**config.mk**
```make
export PLATFORM = asap7
export DESIGN_NAME = fc_2nd_sequencer
export DESIGN_NICKNAME = d
export VERILOG_FILES = /design/src/rtl/fc_2nd_sequencer.sv
export SDC_FILE = /design/constraint.sdc
export NUM_CORES = 2
export LEC_CHECK = 0
export ABC_AREA = 1
export BUFFER_PORTS_ARGS = -buffer_cell BUFx2_ASAP7_75t_R
export CORE_ASPECT_RATIO = 1.2
export CORE_UTILIZATION = 30
export CORNER = BC
export CTS_CLUSTER_DIAMETER = 5
export DETAILED_ROUTE_END_ITERATION = 16
export PLACE_DENSITY = 0.52
export SLEW_MARGIN = 20
export SYNTH_ARGS = -nofsm -noshare
export SYNTH_HDL_FRONTEND = slang
export SYNTH_SLANG_ARGS = --single-unit
```
**constraint.sdc**
```tcl
# times in ps, capacitances in fF
create_clock -name CLK -period 900 [get_ports CLK]
set_input_delay 90 -clock CLK [delete_from_list [all_inputs] [get_ports CLK]]
set_output_delay 90 -clock CLK [all_outputs]
set_load 2 [all_outputs]
```
**src/rtl/fc_2nd_sequencer.sv**
```systemverilog
// Second fully-connected layer sequencer: walks the weight RAM, and five MAC lanes
// accumulate bias + sum(W_k * activation). Each lane's sum is handed out with a Done pulse.

module fc_2nd_mac_lane #(
  parameter int Bit_width = 16,
  parameter int Acc_width = 32,
  parameter int Frac_Bits = 8
) (
  input  logic                        clk,
  input  logic                        reset,
  input  logic                        mac_en,
  input  logic                        first,
  input  logic                        load_res,
  input  logic signed [Bit_width-1:0] bias,
  input  logic signed [Bit_width-1:0] w,
  input  logic signed [Bit_width-1:0] act,
  output logic signed [Acc_width-1:0] result
);
  logic signed [2*Bit_width-1:0] prod;
  logic signed [Acc_width-1:0]   prod_ext, bias_ext, acc;

  assign prod     = (2*Bit_width)'(w) * (2*Bit_width)'(act);
  assign prod_ext = Acc_width'(prod);
  assign bias_ext = Acc_width'(bias) <<< Frac_Bits;

  // The first consumed index seeds the accumulator with the aligned bias.
  // The sum wraps freely and is not saturated.
  always_ff @(posedge clk) begin
    if (reset) begin
      acc    <= '0;
      result <= '0;
    end else begin
      if (mac_en)   acc    <= (first ? bias_ext : acc) + prod_ext;
      if (load_res) result <= acc;
    end
  end
endmodule

module fc_2nd_sequencer #(
  parameter int Bit_width = 16,
  parameter int RAM_Depth = 10,
  parameter int Acc_width = 32,
  parameter int Frac_Bits = 8
) (
  input  logic                        CLK,
  input  logic                        Reset,
  input  logic                        Start,
  input  logic [3:0]                  In_Len,
  output logic                        RAM_Enable,
  output logic [3:0]                  RAM_Width,
  output logic [3:0]                  Act_Addr,
  input  logic signed [Bit_width-1:0] W_Bias,
  input  logic signed [Bit_width-1:0] W_1,
  input  logic signed [Bit_width-1:0] W_2,
  input  logic signed [Bit_width-1:0] W_3,
  input  logic signed [Bit_width-1:0] W_4,
  input  logic signed [Bit_width-1:0] W_5,
  input  logic signed [Bit_width-1:0] Act_Data,
  output logic                        Busy,
  output logic                        Done,
  output logic                        Err,
  output logic signed [Acc_width-1:0] Result_1,
  output logic signed [Acc_width-1:0] Result_2,
  output logic signed [Acc_width-1:0] Result_3,
  output logic signed [Acc_width-1:0] Result_4,
  output logic signed [Acc_width-1:0] Result_5
);
  localparam int NUM_LANES = 5;

  typedef enum logic [1:0] {IDLE, RUN, FINISH} state_t;

  state_t     state;
  logic [3:0] len, cnt;
  logic       len_ok;

  logic [NUM_LANES-1:0][Bit_width-1:0] w_lane;
  logic [NUM_LANES-1:0][Acc_width-1:0] res_lane;

  assign len_ok   = (In_Len != 4'd0) && (int'(In_Len) <= RAM_Depth);
  assign Act_Addr = RAM_Width;
  assign w_lane   = {W_5, W_4, W_3, W_2, W_1};

  // cnt is the index consumed on the current RUN edge, one behind the issued index.
  always_ff @(posedge CLK) begin
    if (Reset) begin
      state      <= IDLE;
      len        <= '0;
      cnt        <= '0;
      RAM_Enable <= 1'b0;
      RAM_Width  <= '0;
      Busy       <= 1'b0;
      Done       <= 1'b0;
      Err        <= 1'b0;
    end else begin
      Done <= 1'b0;
      Err  <= 1'b0;
      case (state)
        IDLE: if (Start) begin
          if (len_ok) begin
            len        <= In_Len;
            cnt        <= '0;
            RAM_Enable <= 1'b1;
            RAM_Width  <= '0;
            Busy       <= 1'b1;
            state      <= RUN;
          end else begin
            Err <= 1'b1;
          end
        end
        RUN: begin
          cnt <= cnt + 4'd1;
          if (4'(cnt + 4'd1) < len) begin
            RAM_Width  <= cnt + 4'd1;
            RAM_Enable <= 1'b1;
          end else begin
            RAM_Enable <= 1'b0;
          end
          if (cnt == len - 4'd1) state <= FINISH;
        end
        FINISH: begin
          Done  <= 1'b1;
          Busy  <= 1'b0;
          state <= IDLE;
        end
        default: state <= IDLE;
      endcase
    end
  end

  for (genvar l = 0; l < NUM_LANES; l++) begin : g_lane
    fc_2nd_mac_lane #(
      .Bit_width(Bit_width),
      .Acc_width(Acc_width),
      .Frac_Bits(Frac_Bits)
    ) u_lane (
      .clk     (CLK),
      .reset   (Reset),
      .mac_en  (state == RUN),
      .first   (cnt == 4'd0),
      .load_res(state == FINISH),
      .bias    (W_Bias),
      .w       (w_lane[l]),
      .act     (Act_Data),
      .result  (res_lane[l])
    );
  end

  assign Result_1 = res_lane[0];
  assign Result_2 = res_lane[1];
  assign Result_3 = res_lane[2];
  assign Result_4 = res_lane[3];
  assign Result_5 = res_lane[4];
endmodule

```
**asap7_excerpts/config.mk**
```make
# Some lines of asap7/config.mk
# A value set with ?= is a default, which the design's own settings replace.
export DONT_USE_CELLS          = *x1p*_ASAP7* *xp*_ASAP7*
export DONT_USE_CELLS          += SDF* ICG*
export IO_PLACER_H             ?= M4
export IO_PLACER_V             ?= M5
export MIN_ROUTING_LAYER       ?= M2
export MIN_CLK_ROUTING_LAYER   ?= M4
export MAX_ROUTING_LAYER       ?= M7
```
**asap7_excerpts/tech.lef**
```lef
# Some lines of asap7/lef/asap7_tech_1x_201209.lef
LAYER M2
  TYPE ROUTING ;
  DIRECTION HORIZONTAL ;
  WIDTH 0.018 ;
  PITCH 0.045 0.036 ;
END M2
LAYER M3
  TYPE ROUTING ;
  DIRECTION VERTICAL ;
  PITCH 0.036 ;
  WIDTH 0.018 ;
END M3
LAYER M4
  TYPE ROUTING ;
  DIRECTION HORIZONTAL ;
  PITCH 0.048 ;
  WIDTH 0.024 ;
END M4
LAYER M5
  TYPE ROUTING ;
  DIRECTION VERTICAL ;
  PITCH 0.048 ;
  WIDTH 0.024 ;
END M5
LAYER M6
  TYPE ROUTING ;
  DIRECTION HORIZONTAL ;
  PITCH 0.064 ;
  WIDTH 0.032 ;
END M6
LAYER M7
  TYPE ROUTING ;
  DIRECTION VERTICAL ;
  PITCH 0.064 ;
  WIDTH 0.032 ;
  TYPE ROUTING ;
  DIRECTION VERTICAL ;
END M7
# Some lines of asap7/lef/asap7sc7p5t_28_R_1x_220121a.lef
SITE asap7sc7p5t
  CLASS CORE ;
  SIZE 0.054 BY 0.270 ;
END asap7sc7p5t
```
**asap7_excerpts/setRC.tcl**
```tcl
# Some lines of asap7/setRC.tcl
# kohm/um and fF/um, for estimates until the routed wires are extracted.
set_layer_rc -layer M2 -resistance 4.62311E-02 -capacitance 1.84542E-01
set_layer_rc -layer M3 -resistance 3.63251E-02 -capacitance 1.53955E-01
set_layer_rc -layer M4 -resistance 2.03083E-02 -capacitance 1.89434E-01
set_layer_rc -layer M5 -resistance 1.93005E-02 -capacitance 1.71593E-01
set_layer_rc -layer M6 -resistance 1.18619E-02 -capacitance 1.76146E-01
set_layer_rc -layer M7 -resistance 1.25311E-02 -capacitance 1.47030E-01
set_wire_rc -signal -resistance 3.23151E-02 -capacitance 1.73323E-01
set_wire_rc -clock -resistance 5.13971E-02 -capacitance 1.44549E-01
```
**asap7_excerpts/cells.lib**
```liberty
/* An excerpt, not the whole library; the values are those that the flow read. It holds, for a
   selection of cell families, the type with the most instances after synthesis. It also covers part
   of the worst setup path after layout. Some of that path's arcs have their delay table, in full.
   The other tables are samples, cut to their first index points. All files have the units and
   conditions of the first. Other cells, attributes and tables are omitted. */
/* asap7/lib/NLDM/asap7sc7p5t_INVBUF_RVT_FF_nldm_220122.lib.gz */
library (asap7sc7p5t_INVBUF_RVT_FF_nldm_211120) {
  delay_model : table_lookup;
  capacitive_load_unit (1,ff);
  leakage_power_unit : "1pW";
  time_unit : "1ps";
  voltage_unit : "1V";
  nom_temperature : 0;
  nom_voltage : 0.77;
  operating_conditions (PVT_0P77V_0C) {
    process : 1;
    temperature : 0;
    voltage : 0.77;
  }
  lu_table_template (delay_template_7x7_x1) {
    variable_1 : input_net_transition;
    variable_2 : total_output_net_capacitance;
  }
  cell (BUFx6f_ASAP7_75t_R) {
    area : 0.1458;
    pin (Y) {
      direction : output;
      function : "A";
      timing () {
        related_pin : "A";
        timing_sense : positive_unate;
        timing_type : combinational;
        cell_fall (delay_template_7x7_x1) {
          index_1 ("5, 10, 20, 40, 80, 160, 320");
          index_2 ("2.88, 5.76, 11.52, 23.04, 46.08, 92.16, 184.32");
          values ( \
            "11.6621, 13.293, 16.0337, 20.8956, 30.1405, 48.369, 84.7359", \
            "13.3651, 14.9841, 17.745, 22.5971, 31.841, 50.0699, 86.4332", \
            "16.4406, 18.0847, 20.795, 25.6444, 34.9128, 53.1437, 89.5148", \
            "20.8547, 22.59, 25.426, 30.38, 39.6808, 57.9089, 94.2168", \
            "27.0463, 28.9333, 31.9833, 37.1106, 46.4456, 64.7215, 101.006", \
            "35.7222, 37.8226, 41.1084, 46.4533, 55.8543, 74.0139, 110.301", \
            "48.2373, 50.5824, 54.2681, 60.1279, 69.7688, 87.9994, 124.265" \
          );
        }
      }
    }
    pin (A) {
      direction : input;
      capacitance : 1.33316;
    }
  }
  cell (INVx1_ASAP7_75t_R) {
    area : 0.04374;
    leakage_power () {
      value : 32.6162;
    }
    pin (Y) {
      direction : output;
      function : "!A";
    }
    pin (A) {
      direction : input;
      capacitance : 0.683716;
    }
  }
}
/* asap7/lib/NLDM/asap7sc7p5t_SIMPLE_RVT_FF_nldm_211120.lib.gz */
library (asap7sc7p5t_SIMPLE_RVT_FF_nldm_250407) {
  lu_table_template (delay_template_7x7) {
    variable_1 : input_net_transition;
    variable_2 : total_output_net_capacitance;
  }
  power_lut_template (power_template_7x7) {
    variable_1 : input_transition_time;
    variable_2 : total_output_net_capacitance;
  }
  cell (AND2x2_ASAP7_75t_R) {
    area : 0.08748;
    cell_leakage_power : 91.3895;
    leakage_power () {
      value : 91.3895;
    }
    pin (Y) {
      direction : output;
      function : "(A * B)";
    }
    pin (A) {
      direction : input;
      capacitance : 0.565527;
    }
    pin (B) {
      direction : input;
      capacitance : 0.577011;
    }
  }
  cell (FAx1_ASAP7_75t_R) {
    area : 0.20412;
    cell_leakage_power : 145.43;
    leakage_power () {
      value : 145.43;
    }
    pin (CON) {
      direction : output;
      function : "(!A * !B) + (!A * !CI) + (!B * !CI)";
      internal_power () {
        related_pin : "CI";
        rise_power (power_template_7x7) {
          index_1 ("5, 10");
          index_2 ("0.72, 1.44");
          values ( \
            "0.563796, 0.567679", \
            "0.555499, 0.561588" \
          );
        }
      }
    }
    pin (SN) {
      direction : output;
      function : "(A * B * !CI) + (A * !B * CI) + (!A * B * CI) + (!A * !B * !CI)";
      timing () {
        related_pin : "A";
        timing_sense : non_unate;
        timing_type : combinational;
        cell_fall (delay_template_7x7) {
          index_1 ("5, 10, 20, 40, 80, 160, 320");
          index_2 ("0.72, 1.44, 2.88, 5.76, 11.52, 23.04, 46.08");
          values ( \
            "26.9074, 35.9573, 53.8866, 89.5446, 160.719, 303.03, 587.386", \
            "28.2328, 37.3191, 55.275, 90.941, 162.141, 304.508, 589.011", \
            "30.541, 39.719, 57.7367, 93.4378, 164.741, 307.017, 591.633", \
            "34.4299, 43.9708, 62.355, 98.2969, 169.592, 311.942, 596.311", \
            "40.7412, 51.1259, 70.4789, 107.418, 179.176, 321.575, 606.08", \
            "49.6909, 61.5897, 83.4369, 123.359, 197.517, 340.925, 625.303", \
            "63.1944, 77.2056, 102.421, 147.541, 228.737, 377.575, 664.641" \
          );
        }
      }
    }
    pin (A) {
      direction : input;
      capacitance : 2.04328;
    }
    pin (B) {
      direction : input;
      capacitance : 2.24198;
    }
    pin (CI) {
      direction : input;
      capacitance : 1.65129;
    }
  }
  cell (XOR2x2_ASAP7_75t_R) {
    area : 0.16038;
    cell_leakage_power : 157.72;
    leakage_power () {
      value : 157.72;
    }
    pin (Y) {
      direction : output;
      function : "(A * !B) + (!A * B)";
      timing () {
        related_pin : "B";
        timing_sense : non_unate;
        timing_type : combinational;
        cell_rise (delay_template_7x7) {
          index_1 ("5, 10, 20, 40, 80, 160, 320");
          index_2 ("1.44, 2.88, 5.76, 11.52, 23.04, 46.08, 92.16");
          values ( \
            "23.7563, 26.3745, 30.8549, 38.8895, 54.2573, 84.6917, 145.422", \
            "25.3921, 28.0178, 32.4869, 40.5247, 55.8974, 86.3347, 147.082", \
            "28.3523, 30.9757, 35.4471, 43.4804, 58.8523, 89.293, 150.045", \
            "32.7811, 35.3928, 39.8584, 47.8967, 63.2699, 93.7107, 154.458", \
            "39.2371, 41.8523, 46.3264, 54.3679, 69.7531, 100.177, 160.907", \
            "48.7828, 51.403, 55.8866, 63.9474, 79.327, 109.777, 170.522", \
            "63.5591, 66.2051, 70.6985, 78.7952, 94.2042, 124.651, 185.44" \
          );
        }
      }
    }
    pin (A) {
      direction : input;
      capacitance : 0.995826;
    }
    pin (B) {
      direction : input;
      capacitance : 1.08174;
    }
  }
}
```
=== Yosys cells after proc, flatten, opt, wreduce, memory -nomap -nowiden ===
Cells that the tools add are included.
Widths: inputs -> output; s select.

* Bits in registers: 338
* Word-level logic and storage cells: 74

* $add $sub $neg: 7
* Multipliers: 5
* Magnitude comparators: 2
* Eq/ne operators: 7
* Muxes and demuxes: 21
* Bitwise logic cells: 2
* Reductions and logical operators: 12

{| class="wikitable"
|+ Operators with widths
! cell !! count
|-
| $add 32x32->32 || 5
|-
| $mul 16x16->32 || 5
|-
| $mux 32 || 5
|-
| $pmux 4 s2 || 2
|-
| $mux 4 || 3
|-
| $reduce_and 3->1 || 4
|-
| $ne 2x2->1 const B || 4
|-
| $mux 2 || 3
|-
| $mux 1 || 5
|-
| $add 4x1->4 const B || 1
|-
| $eq 4x4->1 || 1
|-
| $le 4x4->1 const B || 1
|-
| $logic_not 4->1 || 1
|-
| $lt 4x4->1 || 1
|-
| $pmux 1 s2 || 2
|-
| $pmux 2 s2 || 1
|-
| $reduce_and 4->1 || 1
|-
| $reduce_bool 2->1 || 2
|-
| $reduce_bool 4->1 || 1
|-
| $sub 4x1->4 const B || 1
|-
| $reduce_or 3->1 || 1
|-
| $eq 2x1->1 const B || 1
|-
| $eq 2x2->1 const B || 1
|-
| $logic_not 2->1 || 1
|-
| other kinds (2) || 3
|}

=== Depth between registers and ports, before layout ===
* Word-level depth: 5
* Gate-level depth with buffers: 37
* Mapped depth without buffers: 31

=== Cells and area by module ===
A second synthesis with hierarchy kept.

* Cells, all modules: 9263
* Area total of the unflattened synthesis: 1001.938 um^2

{| class="wikitable"
|+ Modules (own cells, without submodules)
! module !! instances !! cells each !! area an instance (um^2) !! seq. area each (um^2)
|-
| fc_2nd_mac_lane (g_lane[1].u_lane ...) || 4 || 1826 || 197.107 || 18.662
|-
| fc_2nd_mac_lane (g_lane[0].u_lane) || 1 || 1826 || 197.180 || 18.662
|-
| fc_2nd_sequencer || 1 || 133 || 16.330 || 5.249
|}

=== Worst setup path after synthesis ===
OpenSTA, ideal clock, no wires.

* Path type: register -> register
* From: register cnt[0]
* To: register g_lane[4].u_lane.acc[28]
* Library setup time: 14.8 ps
* Arrival time: 719.6 ps
* Required time: 885.2 ps
* Setup slack: 165.6 ps
* Cell stages (with the launch flop): 37
* Path buffers: 6
* Path through: DFFHQNx1 > BUFx2 > AND2x2 > AND3x2 > INVx1 > BUFx3 > BUFx2 > BUFx2 > BUFx2 > BUFx2 > NAND2x1 > XOR2x2 > FAx1 > INVx1 > XOR2x2 > XOR2x2 > FAx1 > NOR2x1 > FAx1 > OA21x2 > OAI21x1 > FAx1 > INVx1 > AO21x1 > AO21x1 > AND2x2 > INVx1 > AOI22x1 > NAND3x1 > OA21x2 > INVx1 > AND3x1 > NOR2x1 > NOR2x1 > NOR2x1 > XOR2x2 > AOI21x1

* Cells in the longest elaborated chain, start to end: 3

{| class="wikitable"
|+ Ends and longest elaborated chain
! what !! line !! text
|-
| start, declared || 73 || <nowiki>logic [3:0] len, cnt;</nowiki>
|-
| start signal, assigned || 111 || <nowiki>cnt <= cnt + 4'd1;</nowiki>
|-
| $logic_not 4->1 || 139 || <nowiki>.first (cnt == 4'd0),</nowiki>
|-
| $mux 32 || 33 || <nowiki>if (mac_en) acc <= (first ? bias_ext : acc) + prod_ext;</nowiki>
|-
| $add 32x32->32 || 33 ||
|-
| end signal, assigned || 33 ||
|-
| end, declared || 20 || <nowiki>logic signed [Acc_width-1:0] prod_ext, bias_ext, acc;</nowiki>
|}

Every way passes these cells.
A chain may end at the register's enable or synchronous reset.

=== Final worst setup path ===
* From: register cnt[0]
* To: register g_lane[3].u_lane.acc[29]

* Cells in the longest elaborated chain, start to end: 3

{| class="wikitable"
|+ Ends and longest elaborated chain
! what !! line
|-
| $logic_not 4->1 || 139
|-
| $mux 32 || 33
|-
| $add 32x32->32 || 33
|-
| end signal, assigned || 33
|-
| end, declared || 20
|}

Every way passes these cells.

=== Cells and area after synthesis, for the excerpt's cell types ===
{| class="wikitable"
|+ Instances and area
! cell !! count !! area of all instances (um^2)
|-
| INVx1 || 2899 || 126.802
|-
| AND2x2 || 1428 || 124.921
|-
| FAx1 || 1359 || 277.399
|-
| XOR2x2 || 615 || 98.634
|-
| BUFx6f || 3 || 0.437
|-
| types not in the excerpt (35) || 3056 || 363.902
|-
| all cells || 9360 || 992.096
|}

=== Cell delays on the worst setup path of the routed design ===
With extracted wires. A load is pins plus wire; the timer also models wire resistance, so a delay can differ from the table's value at that load.

* Path type: register -> register
* Launch clock arrival: 90.4 ps

{| class="wikitable"
|+ Arc by arc
! cell !! pins !! edge in and out !! input wire delay (ps) !! input transition (ps) !! load capacitance (fF) !! arc delay (ps) !! arrival at the output (ps)
|-
| DFFHQNx1 || CLK to QN || rise to rise || 0.0 || 9.2 || 6.00 || 53.4 || 143.8
|-
| AND2x2 || A to Y || rise to rise || 0.2 || 44.4 || 1.91 || 21.1 || 165.1
|-
| AND3x2 || A to Y || rise to rise || 0.1 || 10.5 || 29.83 || 43.5 || 208.7
|-
| INVx3 || A to Y || rise to fall || 45.6 || 169.5 || 23.86 || 55.0 || 309.3
|-
| BUFx6f || A to Y || fall to fall || 3.0 || 78.8 || 28.93 || 32.1 || 344.4
|-
| BUFx3 || A to Y || fall to fall || 18.5 || 65.0 || 29.95 || 37.0 || 399.9
|-
| AO21x1 || A2 to Y || fall to fall || 13.0 || 73.4 || 1.78 || 28.8 || 441.8
|-
| XOR2x2 || A to Y || fall to rise || 0.1 || 13.7 || 2.30 || 27.4 || 469.3
|-
| FAx1 || A to SN || rise to fall || 0.2 || 13.2 || 0.79 || 29.8 || 499.3
|-
| INVx1 || A to Y || fall to rise || 0.0 || 34.7 || 2.40 || 18.0 || 517.4
|-
| FAx1 || A to SN || rise to fall || 0.2 || 23.0 || 0.80 || 32.1 || 549.7
|-
| INVx1 || A to Y || fall to rise || 0.1 || 22.2 || 2.10 || 14.1 || 563.8
|-
| (+2 left out) || -- || -- || -- || -- || -- || -- || --
|-
| FAx1 || A to SN || rise to fall || 0.2 || 18.5 || 3.02 || 58.1 || 667.5
|-
| XOR2x2 || B to Y || fall to rise || 0.5 || 63.4 || 3.52 || 40.0 || 708.0
|-
| AND2x2 || B to Y || rise to rise || 0.4 || 16.2 || 2.78 || 19.9 || 728.3
|-
| AND2x2 || B to Y || rise to rise || 0.2 || 12.5 || 2.06 || 17.7 || 746.2
|-
| INVx1 || A to Y || rise to fall || 0.1 || 10.3 || 1.99 || 9.3 || 755.6
|-
| OA21x2 || A2 to Y || fall to fall || 0.1 || 12.5 || 0.66 || 17.7 || 773.4
|-
| AND2x2 || A to Y || fall to fall || 0.0 || 6.1 || 2.26 || 16.4 || 789.8
|-
| INVx1 || A to Y || fall to rise || 0.1 || 9.4 || 1.33 || 8.2 || 798.1
|-
| AOI21x1 || B to Y || rise to fall || 0.1 || 10.6 || 2.27 || 9.7 || 807.9
|-
| OAI21x1 || A2 to Y || fall to rise || 0.5 || 15.7 || 1.29 || 11.5 || 819.8
|-
| XNOR2x2 || B to Y || rise to fall || 0.1 || 14.4 || 1.17 || 26.1 || 846.1
|-
| AOI21x1 || A2 to Y || fall to rise || 0.1 || 7.8 || 0.68 || 8.1 || 854.3
|}

* Arrival time: 854.3 ps
* Required time: 969.5 ps
* Setup slack: 115.1 ps

==> results.md <==
- Share of layout cells above drive strength 1: 0.3171
- Post-layout min period: 784.9 ps
- Synth unique cells: 40
- Wirelength per Cell: 2.654 µm
- Yosys top cell by area: FAx1
- Vias in the first global route: 68446
- Synth Flop Type: DFFHQNx1
- Skew final: 16.79 ps
- Number of port buffers: 290
- RSZ-0062 raised after global routing: no
- Setup violators final: 0
- CTS H-tree lvls: 3
- Most frequent cells in the layout: 2895 x INVx1, 1428 x AND2x2, 1359 x FAx1, 615 x XOR2x2, 557 x AO21x1
- Kind of critical path: flop to flop
- Ys async rst share: 0
- # hold bufs at CTS: 1
- Resize count post-CTS: 0
- Clk buf depth: 3
- First-pass GRT wire length: 40450 µm
- Critical Path RT: 969 ps
- # DRC: 0
- Num ports: 291
- DIE WIDTH: 54.50 µm
- CP Capture Type: flop
- WHS Path Cells: 3
- Core ar.: 3299 µm²
- Rows: 233
- CTS Root Buffer Type: BUFx16f
- Via count: 68413
- FF-to-FF path depth: 25
- DR vias/cell: 6.746
- Final Max Tran Viols: 0
- MaxCap Viol Count: 0
- Compound-Gate Fraction of Synth Area: 0.1356
- Final instance area: 1061 µm²
- YS warnings: 1
- Clock Latency Late Sink: 97 ps
- HPWL Detailed: 22000 µm
- Die ar.: 3542 µm²
- Largest family of logic cells by synthesized area: adder cells
- Postcts setup bufs: 0
- Adder-Cell Fraction of Synth Area: 0.2837
- Area after DPL: 1009 µm²
- Final Cycle Share: 0.8721
- Worst endpoint data arrival time: 854 ps
- Synth area leaders: FAx1 28%, INVx1 13%, AND2x2 13%
- Post-synthesis sequential area ratio: 0.09935
- Largest net degree at the start of global routing: 74
- Reg area: 98.56 µm²
- Worst-path fanout max: 29
- Reg clk slew, reported paths: 10 ps
- Syn Area/Cell: 0.1060 µm²
- Setup_tns: 0 ps
- Commonest non-fill, non-tap cell in the layout: INVx1
- Overall routed net length: 26920 µm
- Number of DRC markers in iteration 0: 1319
- CP Launch Type: flop
- XOR/XNOR share of the synthesized area: 0.1170
- TritonRoute pass-1 iters: 4
- Slew @ Worst Pin: 237.1 ps
- Hold Crit Class: primary input to flop
- Gr usage total: 0.09245
- Filler Cells Inserted: 16081
- Outcome: finished clean
- Syn Nets: 10838
- Highest Clock Rate: 1.274 GHz
- CTS sink count: 338
- Placer Congestion: 0.5897
- Post-route ant nets: 0
- TritonCTS buffer count: 81
- Simple-gate share of the synthesized area: 0.2041
- Number of diodes: 0
- CTS tree: built
- Remaining global-route overflow: 0
- Multi-input logic area: 734.8 µm²
- FF+latch count, synth: 338
- Synth-to-layout area growth: 6.923%
- Final Net Count: 10851
- Post-synth top area share: 0.2796
- Synthesized area: 992.1 µm²
- Initial core utilization: 0.3008
- Final Hold Viols: 0
- Cells after synthesis: 9360
- Die Height: 64.99 µm
- Max transition margin: 0.2590
metrics by stage:
stage | hold WS [ps] | worst slack, ps | std cells | util
finish | 28.52 | 115.1 | 10142 | 0.3216
global route | 21.64 | 90.10 | 10142 | 0.3216
CTS | 1.878 | 126.8 | 10139 | 0.3213
detailed placement | 36.16 | 112.1 | 9987 | 0.3058
global placement | 35.89 | 117.2 | 9987 | 0.3058
floorplan | 35.13 | 165.6 | 9360 | -
state kept, by name, indices dropped and copies added, names as in the netlist:
register and cells:
Err 1, RAM_Enable 1, Act_Addr 4, state 2
cnt 4, g_lane.u_lane.acc 160, g_lane.u_lane.result 160, Busy 1
Done 1, len 4
worst max-delay path, stage by stage, from the launching register on:
cell and delay (ps):
DFFHQNx1 53, AND2x2 21, AND3x2 43, INVx3 55, BUFx6f 32, BUFx3 37
AO21x1 29, XOR2x2 27, FAx1 30, INVx1 18, FAx1 32, INVx1 14
FAx1 31, INVx1 14, FAx1 58, XOR2x2 40, AND2x2 20, AND2x2 18
INVx1 9, OA21x2 18, AND2x2 16, INVx1 8, AOI21x1 10, OAI21x1 11
XNOR2x2 26, AOI21x1 8
area by class of cell:
type | count | area share
multi-input combinational | 5687 | 0.6927
inverter | 2910 | 0.1203
sequential | 338 | 0.09291
clock buffer | 117 | 0.04272
timing repair buffer | 355 | 0.02672
tap | 701 | 0.01927
clock inverter | 34 | 0.005457
path summary, 6_finish.rpt:
kind	start	endpoint	slack [ps]
hold / removal	Start	Err$_SDFF_PP0_	29
hold reg to reg	g_lane[0].u_lane.acc[7]$_SDFFE_PP0P_	g_lane[0].u_lane.result[7]$_SDFFE_PP0P_	35
setup reg to reg	cnt[0]$_SDFFE_PP0P_	g_lane[3].u_lane.acc[29]$_SDFFE_PP0P_	115
setup / recovery	cnt[0]$_SDFFE_PP0P_	g_lane[3].u_lane.acc[29]$_SDFFE_PP0P_	115
cells in the mapped netlist (9+ instances only):
library cell,instances
AND2x2,1428
AND3x1,85
AO21x1,557
AO221x1,11
AO22x1,81
AO32x1,35
AOI21x1,229
AOI221x1,12
BUFx2,412
DFFHQNx1,338
FAx1,1359
INVx1,2899
INVx2,9
MAJx2,31
NAND2x1,257
NAND2x2,11
NAND3x1,25
NOR2x1,419
NOR3x1,11
OA211x2,16
OA21x2,242
OAI21x1,107
OR2x2,33
XNOR2x2,89
XOR2x1,11
XOR2x2,615
metal layers:
layer | GRT usage | routed length [µm] | part of all wire | vias up
M2 | 0.2015 | 9569 | 0.36 | 40782
M1 | - | - | - | 23788
M3 | 0.2029 | 14160 | 0.53 | 3430
M5 | 0.01862 | 839 | 0.031 | 4
M4 | 0.02370 | 2337 | 0.087 | 407
M7 | 0 | 3 | 0.00011 | -
M6 | 0 | 3 | 0.00011 | 2
logic make-up (layout without fill, tap and decap cells):
kind of cell | Yosys count | count (layout)
compound gates | 1299 | 1299
flops | 338 | 338
xor+xnor | 722 | 722
buf+inv | 3335 | 3416
fa+ha+maj | 1390 | 1390
simple gates | 2276 | 2276
Power is not shown: default switching activity piles up to over one toggle a cycle in this logic, so the estimate is an artifact.
